## src/rtl/instr_exec_unit.sv

```systemverilog
// instr_exec_unit: walks a range of instruction register entries, executes each
// opcode (multi-cycle restoring divide for DIV/MOD) and streams results out.
package instr_register_pkg;
    typedef enum logic [2:0] {ZERO, PASSA, PASSB, ADD, SUB, MULT, DIV, MOD} opcode_t;
    typedef struct packed {
        opcode_t            opc;
        logic signed [31:0] op_a;
        logic signed [31:0] op_b;
    } instruction_t;
endpackage

module instr_exec_unit
    import instr_register_pkg::*;
#(
    parameter int OP_W   = 32,
    parameter int ADDR_W = 5,
    parameter int RES_W  = 64
) (
    input logic        clk,
    input logic        reset_n,
    instr_exec_if.slave bus
);
    localparam int CW = $clog2(OP_W);
    localparam int PW = RES_W - OP_W;

    typedef enum logic [2:0] {IDLE, FETCH, EXEC, DIVIDE, OUT, FINISH} state_t;

    state_t                  state_q, state_d;
    logic [ADDR_W-1:0]       rp_q, rp_d, addr_q, addr_d;
    logic [ADDR_W:0]         left_q, left_d;
    opcode_t                 opc_q, opc_d;
    logic signed [OP_W-1:0]  a_q, a_d, b_q, b_d;
    logic signed [RES_W-1:0] data_q, data_d;
    logic                    div0_q, div0_d, nq_q, nq_d, nr_q, nr_d;
    logic [OP_W-1:0]         quo_q, quo_d, rem_q, rem_d, dvs_q, dvs_d;
    logic [CW-1:0]           cnt_q, cnt_d;

    instruction_t            iw;
    logic [OP_W:0]           sh, diff;
    logic [OP_W-1:0]         quo_n, rem_n;
    logic signed [RES_W-1:0] sa, sb, alu, q_s, r_s;
    logic                    is_div;

    assign iw     = instruction_t'(bus.instruction_word);
    assign sa     = RES_W'(a_q);
    assign sb     = RES_W'(b_q);
    assign alu    = opc_q == PASSA ? sa :
                    opc_q == PASSB ? sb :
                    opc_q == ADD   ? sa + sb :
                    opc_q == SUB   ? sa - sb :
                    opc_q == MULT  ? sa * sb : '0;
    assign is_div = opc_q == DIV || opc_q == MOD;

    // One restoring step: a clear borrow bit means the divisor fit.
    assign sh    = {rem_q, quo_q[OP_W-1]};
    assign diff  = sh - {1'b0, dvs_q};
    assign quo_n = {quo_q[OP_W-2:0], ~diff[OP_W]};
    assign rem_n = diff[OP_W] ? sh[OP_W-1:0] : diff[OP_W-1:0];
    assign q_s   = nq_q ? -{{PW{1'b0}}, quo_n} : {{PW{1'b0}}, quo_n};
    assign r_s   = nr_q ? -{{PW{1'b0}}, rem_n} : {{PW{1'b0}}, rem_n};

    always_comb begin
        state_d = state_q;
        rp_d    = rp_q;
        addr_d  = addr_q;
        left_d  = left_q;
        opc_d   = opc_q;
        a_d     = a_q;
        b_d     = b_q;
        data_d  = data_q;
        div0_d  = div0_q;
        nq_d    = nq_q;
        nr_d    = nr_q;
        quo_d   = quo_q;
        rem_d   = rem_q;
        dvs_d   = dvs_q;
        cnt_d   = cnt_q;
        case (state_q)
            IDLE: if (bus.start) begin
                rp_d    = bus.first_addr;
                left_d  = bus.num_instr;
                state_d = bus.num_instr == '0 ? FINISH : FETCH;
            end
            FETCH: begin
                opc_d   = iw.opc;
                a_d     = iw.op_a;
                b_d     = iw.op_b;
                state_d = EXEC;
            end
            EXEC: begin
                addr_d  = rp_q;
                data_d  = alu;
                div0_d  = is_div && b_q == '0;
                state_d = is_div && b_q != '0 ? DIVIDE : OUT;
                quo_d   = a_q[OP_W-1] ? -a_q : a_q;
                dvs_d   = b_q[OP_W-1] ? -b_q : b_q;
                rem_d   = '0;
                cnt_d   = '0;
                nq_d    = a_q[OP_W-1] ^ b_q[OP_W-1];
                nr_d    = a_q[OP_W-1];
            end
            DIVIDE: begin
                quo_d = quo_n;
                rem_d = rem_n;
                cnt_d = cnt_q + 1'b1;
                if (cnt_q == CW'(OP_W - 1)) begin
                    data_d  = opc_q == DIV ? q_s : r_s;
                    state_d = OUT;
                end
            end
            OUT: if (bus.res_ready) begin
                left_d  = left_q - 1'b1;
                rp_d    = rp_q + 1'b1;
                state_d = left_q == (ADDR_W+1)'(1) ? FINISH : FETCH;
            end
            FINISH:  state_d = IDLE;
            default: state_d = IDLE;
        endcase
    end

    always_ff @(posedge clk) begin
        if (!reset_n) begin
            state_q <= IDLE;
            rp_q    <= '0;
            addr_q  <= '0;
            left_q  <= '0;
            opc_q   <= ZERO;
            a_q     <= '0;
            b_q     <= '0;
            data_q  <= '0;
            div0_q  <= 1'b0;
            nq_q    <= 1'b0;
            nr_q    <= 1'b0;
            quo_q   <= '0;
            rem_q   <= '0;
            dvs_q   <= '0;
            cnt_q   <= '0;
        end else begin
            state_q <= state_d;
            rp_q    <= rp_d;
            addr_q  <= addr_d;
            left_q  <= left_d;
            opc_q   <= opc_d;
            a_q     <= a_d;
            b_q     <= b_d;
            data_q  <= data_d;
            div0_q  <= div0_d;
            nq_q    <= nq_d;
            nr_q    <= nr_d;
            quo_q   <= quo_d;
            rem_q   <= rem_d;
            dvs_q   <= dvs_d;
            cnt_q   <= cnt_d;
        end
    end

    assign bus.read_pointer = rp_q;
    assign bus.res_valid    = state_q == OUT;
    assign bus.res_data     = data_q;
    assign bus.res_addr     = addr_q;
    assign bus.res_div0     = div0_q;
    assign bus.busy         = state_q != IDLE;
    assign bus.done         = state_q == FINISH;
endmodule

```

## src/rtl/instr_exec_unit_if.sv

```systemverilog
// instr_exec_if: run control, instruction fetch and result handshake between
// the instruction register side and instr_exec_unit.
interface instr_exec_if #(
    parameter int OP_W   = 32,
    parameter int ADDR_W = 5,
    parameter int RES_W  = 64
);
    logic                    start;
    logic [ADDR_W-1:0]       first_addr;
    logic [ADDR_W:0]         num_instr;
    logic [ADDR_W-1:0]       read_pointer;
    logic [2*OP_W+2:0]       instruction_word;
    logic                    res_valid;
    logic                    res_ready;
    logic signed [RES_W-1:0] res_data;
    logic [ADDR_W-1:0]       res_addr;
    logic                    res_div0;
    logic                    busy;
    logic                    done;

    modport slave (
        input  start, first_addr, num_instr, instruction_word, res_ready,
        output read_pointer, res_valid, res_data, res_addr, res_div0, busy, done
    );
    modport master (
        output start, first_addr, num_instr, instruction_word, res_ready,
        input  read_pointer, res_valid, res_data, res_addr, res_div0, busy, done
    );
endinterface

```

## src/flat_wrapper.sv

```systemverilog
// flat-port wrapper written by rule: the top's interface ports become plain ports
module instr_exec_unit_flat import instr_register_pkg::*;
#(
    parameter int OP_W   = 32,
    parameter int ADDR_W = 5,
    parameter int RES_W  = 64
)
  (clk, reset_n, bus_start, bus_first_addr, bus_num_instr, bus_instruction_word, bus_res_ready, bus_read_pointer, bus_res_valid, bus_res_data, bus_res_addr, bus_res_div0, bus_busy, bus_done);
  instr_exec_if #(.OP_W(OP_W), .ADDR_W(ADDR_W), .RES_W(RES_W)) bus_i ();
  input logic clk;
  input logic reset_n;
  input wire logic [$bits(bus_i.start)-1:0] bus_start;
  input wire logic [$bits(bus_i.first_addr)-1:0] bus_first_addr;
  input wire logic [$bits(bus_i.num_instr)-1:0] bus_num_instr;
  input wire logic [$bits(bus_i.instruction_word)-1:0] bus_instruction_word;
  input wire logic [$bits(bus_i.res_ready)-1:0] bus_res_ready;
  output wire logic [$bits(bus_i.read_pointer)-1:0] bus_read_pointer;
  output wire logic [$bits(bus_i.res_valid)-1:0] bus_res_valid;
  output wire logic [$bits(bus_i.res_data)-1:0] bus_res_data;
  output wire logic [$bits(bus_i.res_addr)-1:0] bus_res_addr;
  output wire logic [$bits(bus_i.res_div0)-1:0] bus_res_div0;
  output wire logic [$bits(bus_i.busy)-1:0] bus_busy;
  output wire logic [$bits(bus_i.done)-1:0] bus_done;
  assign bus_i.start = bus_start;
  assign bus_i.first_addr = bus_first_addr;
  assign bus_i.num_instr = bus_num_instr;
  assign bus_i.instruction_word = bus_instruction_word;
  assign bus_i.res_ready = bus_res_ready;
  assign bus_read_pointer = bus_i.read_pointer;
  assign bus_res_valid = bus_i.res_valid;
  assign bus_res_data = bus_i.res_data;
  assign bus_res_addr = bus_i.res_addr;
  assign bus_res_div0 = bus_i.res_div0;
  assign bus_busy = bus_i.busy;
  assign bus_done = bus_i.done;
  instr_exec_unit #(.OP_W(OP_W), .ADDR_W(ADDR_W), .RES_W(RES_W)) u_core (.clk(clk), .reset_n(reset_n), .bus(bus_i));
endmodule
```

## config.mk

```make
export PLATFORM = asap7
export DESIGN_NAME = instr_exec_unit_flat
export DESIGN_NICKNAME = d
export VERILOG_FILES = /design/src/rtl/instr_exec_unit.sv /design/src/rtl/instr_exec_unit_if.sv /design/src/flat_wrapper.sv
export SDC_FILE = /design/constraint.sdc
export NUM_CORES = 2
export LEC_CHECK = 0
export CELL_PAD_IN_SITES_DETAIL_PLACEMENT = 1
export CELL_PAD_IN_SITES_GLOBAL_PLACEMENT = 2
export CORE_ASPECT_RATIO = 0.8
export CORE_MARGIN = 0.75
export CORE_UTILIZATION = 38
export CORNER = TC
export CTS_CLUSTER_SIZE = 40
export DETAILED_ROUTE_END_ITERATION = 16
export DONT_BUFFER_PORTS = 1
export GPL_TIMING_DRIVEN = 0
export PLACE_DENSITY = 0.89
export SYNTH_ARGS = -nofsm -noshare
export SYNTH_HDL_FRONTEND = slang
export SYNTH_SLANG_ARGS = --single-unit
```

## constraint.sdc

```tcl
# times in ps, capacitances in fF
create_clock -name clk -period 1280 [get_ports clk]
set_input_delay 192 -clock clk [delete_from_list [all_inputs] [get_ports clk]]
set_output_delay 192 -clock clk [all_outputs]
set_load 2 [all_outputs]
```

; Yosys cells after proc, flatten, opt, wreduce, memory -nomap -nowiden
; Index checks and enable logic that the tools add are counted.
[word_totals]
ff_bits = 254
mem_count = 0
ram_bits = 0
word_cells = 87
rom_bits = 0
latchBits = 0
output_inout_bits = 78
input_bits = 82
[op_classes]
n_lt_le_gt_ge = 0
n_div = 0
n_mul = 1
mux = 29
n_eq_ne = 17
n_reduce_logical = 13
bitwise = 2
n_shift = 0
addsub = 10
[ops]
columns = op, n
row1 = 64-bit two-way mux, 9
row2 = 32-bit negation with 64-bit output, 2
row3 = 32-bit one-hot mux with 2 select lines, 2
row4 = 64-bit one-hot mux with 2 select lines, 1
row5 = 32-bit two-way mux, 3
row6 = 32-bit by 32-bit multiplier with 64-bit output, 1
row7 = 32-bit negation, 2
row8 = 32-bit by 32-bit adder with 33-bit output, 1
row9 = 32-bit by 32-bit subtractor with 33-bit output, 1
row10 = 33-bit by 32-bit subtractor with 33-bit output, 1
row11 = 32-bit logical NOT, 1
row12 = 32-bit nonzero test, 1
row13 = 5-bit one-hot mux with 2 select lines, 2
row14 = 3-bit == test (second input constant), 6
row15 = 3-bit two-way mux, 6
row16 = 3-bit one-hot mux with 5 select lines, 1
row17 = 3-bit by 2-bit == test with 1-bit output (second input constant), 4
row18 = 6-bit two-way mux, 2
row19 = 6-bit one-hot mux with 2 select lines, 1
row20 = 5-bit by 1-bit adder with 5-bit output (second input constant), 2
row21 = 5-bit two-way mux, 2
row22 = 3-bit by 1-bit == test with 1-bit output (second input constant), 2
row23 = 6-bit by 1-bit == test with 1-bit output (second input constant), 1
row24 = 6-bit logical NOT, 1
row25 = other kinds (13), 17

; Longest topological paths before layout
[depth]
ltp_word = 7
mapped_depth = 38
ltp_nobuf = 33

; Least setup slack after synthesis
; No wires, ideal clock.
[synth_timing]
path_kind = register to register
startpoint = reg u_core.a_q[31]
endpoint = reg u_core.data_q[63], in the netlist u_core.bus.res_data[63]
arrival_ps = 1312.7
required_time_ps = 1273.2
setup_time_ps = 6.8
n_path_buf = 7
stages_incl_launch_ff = 38
path_slack_ps = -39.5
cell_sequence = DFFHQNx1 > BUFx2 > BUFx2 > BUFx2 > BUFx2 > BUFx2 > BUFx2 > BUFx2 > NOR2x1 > FAx1 > FAx1 > FAx1 > INVx1 > FAx1 > INVx1 > FAx1 > INVx1 > FAx1 > [... 2 more ...] > INVx1 > FAx1 > XOR2x2 > AND2x2 > INVx1 > OA21x2 > OA211x2 > OA211x2 > INVx1 > OR3x1 > AO31x2 > AO21x1 > AO21x1 > AO21x1 > AO21x1 > XNOR2x2 > AO21x1 > OA211x2
[synth_between]
elab_chain_cells = 7
word_cells_on_any_way = 9
classes_between = add/sub (2) / mul (1) / mux (6)
[synth_rtl]
columns = element, line_no
row1 = "start, declared", instr_exec_unit.sv:32  ; logic signed [OP_W-1:0] a_q, a_d, b_q, b_d;
row2 = "start signal, assigned", instr_exec_unit.sv:128  ; a_q <= '0;
row3 = "start signal, assigned", instr_exec_unit.sv:144  ; a_q <= a_d;
row4 = 32-bit by 32-bit multiplier with 64-bit output, instr_exec_unit.sv:51  ; opc_q == MULT ? sa * sb : '0;
row5 = 64-bit two-way mux, instr_exec_unit.sv:51
row6 = 64-bit two-way mux, instr_exec_unit.sv:50  ; opc_q == SUB ? sa - sb :
row7 = 64-bit two-way mux, instr_exec_unit.sv:49  ; opc_q == ADD ? sa + sb :
row8 = 64-bit two-way mux, instr_exec_unit.sv:48  ; opc_q == PASSB ? sb :
row9 = 64-bit two-way mux (*), instr_exec_unit.sv:47  ; assign alu = opc_q == PASSA ? sa :
row10 = 64-bit one-hot mux with 2 select lines (*), instr_exec_unit.sv:78  ; case (state_q)
row11 = "end signal, assigned", instr_exec_unit.sv:146  ; data_q <= data_d;
row12 = "end, declared", instr_exec_unit.sv:33  ; logic signed [RES_W-1:0] data_q, data_d;
; Mark *: on every way between the ends. The rest lies on a longest branch, timed or not.
; A chain may end at the register's enable or synchronous reset.

; Worst setup path after layout
[layout_timing]
startpoint = reg u_core.b_q[4]
endpoint = reg u_core.data_q[59], in the netlist u_core.bus.res_data[59]
[layout_between]
elab_chain_cells = 7
word_cells_on_any_way = 9
classes_between = add/sub (2) / mul (1) / mux (6)
[layout_rtl]
columns = element, line_no
row1 = "start, declared", instr_exec_unit.sv:32
row2 = "start signal, assigned", instr_exec_unit.sv:129  ; b_q <= '0;
row3 = "start signal, assigned", instr_exec_unit.sv:145  ; b_q <= b_d;
row4 = 32-bit by 32-bit multiplier with 64-bit output, instr_exec_unit.sv:51
row5 = 64-bit two-way mux, instr_exec_unit.sv:51
row6 = 64-bit two-way mux, instr_exec_unit.sv:50
row7 = 64-bit two-way mux (*), instr_exec_unit.sv:49
row8 = 64-bit two-way mux (*), instr_exec_unit.sv:48
row9 = 64-bit two-way mux (*), instr_exec_unit.sv:47
row10 = 64-bit one-hot mux with 2 select lines (*), instr_exec_unit.sv:78
; Marked as above.

==> impl_metrics.env <==
export IMPL_ys_ff_latch=254
export IMPL_multi_input_comb_area_sq_um=629
export IMPL_worstHoldPathType="reg -> reg"
export IMPL_htreeDepth=1
export IMPL_min_period_over_period_pct=99.8
export IMPL_dr_wl_m3_microns=13200
export IMPL_track_usage_pct=15.6
export IMPL_fp_coreArea_sq_mm=0.00217
export IMPL_die_h_microns=43.2
export IMPL_area_growth_synth_to_final_pct=4.03
export IMPL_hpwl_microns=26300
export IMPL_clock_latency_ps=88
export IMPL_worstPathRequired_ps=1346
export IMPL_portBuffers=0
export IMPL_end_kind="flip-flop"
export IMPL_worst_pin_slew_ps=234
export IMPL_cts_tree="built"
export IMPL_regArea_sq_um=74.2
export IMPL_grt_max_degree=29
export IMPL_layout_commonest_cell="INVx1"
export IMPL_dr_first_iter_drc_count=1901
export IMPL_drc=0
export IMPL_worst_path_max_fanout=18
export IMPL_start_util_pct=38.1
export IMPL_fin_hold_ws_ps=54.0
export IMPL_cap_violations=0
export IMPL_fin_skew_ps=15.1
export IMPL_slowest_delay_ps=89
export IMPL_ys_warn_count=1
export IMPL_cp_slowest_cell="FAx1"
export IMPL_criticalPathCategory="reg -> reg"
export IMPL_slew_viol_final=0
export IMPL_ios=160
export IMPL_relSlewSlack_pct=26.9
export IMPL_vias=66900
export IMPL_yosys_area_top_type="FAx1"
export IMPL_syn_nets=8712
export IMPL_synthTopCellsByArea="FAx1 25%, INVx1 11%, NOR2x1 10%"
export IMPL_synth_top_cell_area_share_pct=24.6
export IMPL_numCtsBuffers=16
export IMPL_synth_main_ff_cell="DFFHQNx1"
export IMPL_die_area_sq_mm=0.00232
export IMPL_timing_fmax_mhz=783
export IMPL_grt_pass1_vias=60900
export IMPL_path_clk_slew_ps=22
export IMPL_core_rowCount=154
export IMPL_wl_m2_microns=9780
export IMPL_die_x_microns=53.6
export IMPL_fin_nets=8757
export IMPL_place_congestion=0.691
export IMPL_startpoint_type="flip-flop"
export IMPL_hold_buffers=0
export IMPL_period_needed_ps=1277
export IMPL_synth_async_reset_ratio_pct=0
export IMPL_synth_cells=7633
export IMPL_gr_total_overflow=0
export IMPL_wl_per_cell_microns=3.71
export IMPL_status="finished clean"
export IMPL_synth_seq_area_share_pct=8.97
export IMPL_crit_arrival_ps=1343
export IMPL_hold_viol=0
export IMPL_postRouteAntennaNets=0
export IMPL_fillCellCount=14200
export IMPL_netlist_area_sq_um=826
export IMPL_clock_sinks=254
export IMPL_clockBufferDepth=3
export IMPL_routed_via_density=8.21
export IMPL_path_common_cell="FAx1"
export IMPL_setup_viol=0
export IMPL_final_cell_mix="2014 x INVx1, 997 x FAx1, 949 x NOR2x1"
export IMPL_drt_pass1_iterations=6
export IMPL_cts_root_buf="BUFx16f"
export IMPL_ys_types=43
export IMPL_m4_length_microns=6290
export IMPL_routed_wl_microns=30200
export IMPL_syn_avg_cell_area_sq_um=0.108
export IMPL_drive_gt1_share_pct=30.2
export IMPL_diodes=0
export IMPL_grt_pass1_wl_microns=42400
-- worst paths after layout --
path / startpoint / end / slack, ps / cells after the start
worst min-delay path: u_core.cnt_q[4]$_SDFFE_PN0P_ / u_core.cnt_q[4]$_SDFFE_PN0P_ / 54 / 1
worst max register to register: u_core.b_q[4]$_SDFFE_PN0P_ / u_core.bus.res_data[59]$_SDFFE_PN0P_ / 3 / 33
worst max-delay path: u_core.b_q[4]$_SDFFE_PN0P_ / u_core.bus.res_data[59]$_SDFFE_PN0P_ / 3 / 33
worst min register to register: u_core.cnt_q[4]$_SDFFE_PN0P_ / u_core.cnt_q[4]$_SDFFE_PN0P_ / 54 / 1
-- repair_timing --
| action | in CTS | in global routing |
|---|---|---|
| setup buffers | 45 | 41 |
| pin swaps | 41 | 49 |
| setup endpoints to repair | 44 | 16 |
| gates resized for setup | 186 | 176 |
-- per-stage QoR --
| step | setup slack (ps) | utilization, % | instance area (sq um) | TNS (ps) | std cells |
|---|---|---|---|---|---|
| floorplan | 4.75 | - | 826 | 0 | 7633 |
| global placement | -296 | 38.7 | 839 | -5356 | 8097 |
| detailed placement | -302 | 38.8 | 840 | -5691 | 8098 |
| CTS | -2.04 | 39.5 | 855 | -2.04 | 8147 |
| global route | -18.7 | 39.7 | 859 | -37.4 | 8152 |
| finish | 2.88 | 39.7 | 859 | 0 | 8152 |
-- layer usage --
metal,share of wire (%),track usage [%]
M3,44,28.6
M5,2.9,2.34
M6,0.28,0.222
M4,21,11.0
M2,32,34.8
M7,0,0
-- worst max-delay path: cells and delay by family (launching register included) --
family          cells  cell delay (ps)
flops               1               61
xor+xnor            2               61
buf+inv            10              227
fa+ha+maj           8              494
compound gates     10              277
simple gates        3               91
-- cell usage after synthesis (all sizes together) (7+ instances only) --
cell type  count
AO211          7
XNOR2        424
NAND3          8
AO22          29
OA21         137
NOR2         952
OA22          15
AOI211        27
AND5          14
AND3         113
OAI21         70
AND4          30
AND2         246
AOI21         45
AO221         64
INV         2018
OAI22         44
FA           997
OA211        255
XOR2         186
AO21         289
NAND2        235
AO32          37
AOI22         13
OR4           22
OR2          279
OR3          123
MAJ          188
OA222         20
BUF          471
DFFHQN       254
-- registers in the layout (all words and copies together) (netlist names), 3 cells and up --
| register | count |
|---|---|
| u_core.bus.res_addr | 5 |
| u_core.a_q | 32 |
| u_core.bus.read_pointer | 5 |
| u_core.state_q | 3 |
| u_core.left_q | 6 |
| u_core.bus.res_data | 64 |
| u_core.quo_q | 32 |
| u_core.b_q | 32 |
| u_core.cnt_q | 5 |
| u_core.rem_q | 32 |
| u_core.dvs_q | 32 |
| u_core.opc_q | 3 |
-- layout make-up --
class / instances / share of cell area (%)
multi-input combinational: 4890 / 73.2
sequential: 254 / 8.64
timing repair buffer: 87 / 0.927
clock buffer: 24 / 0.994
inverter: 2018 / 10.3
tap: 464 / 1.57
buffer: 411 / 4.29
clock inverter: 4 / 0.0492
-- logic make-up (layout without fill, tap and decap cells) --
| logic type | after synthesis | count (layout) | synth area share (%) |
|---|---|---|---|
| buffers and inverters | 2489 | 2544 | 14.9 |
| xor gates and xnor gates | 610 | 610 | 11.8 |
| adders and majority gates | 1185 | 1185 | 27.6 |
| DFF | 254 | 254 | 8.97 |
| AOI/OAI and AO/OA | 1065 | 1065 | 14.9 |
| and+or+nand+nor | 2030 | 2030 | 21.8 |
Power is left out: the tool's default activity adds up to more than one toggle a clock period on the data nets, which glitch-free logic cannot reach.
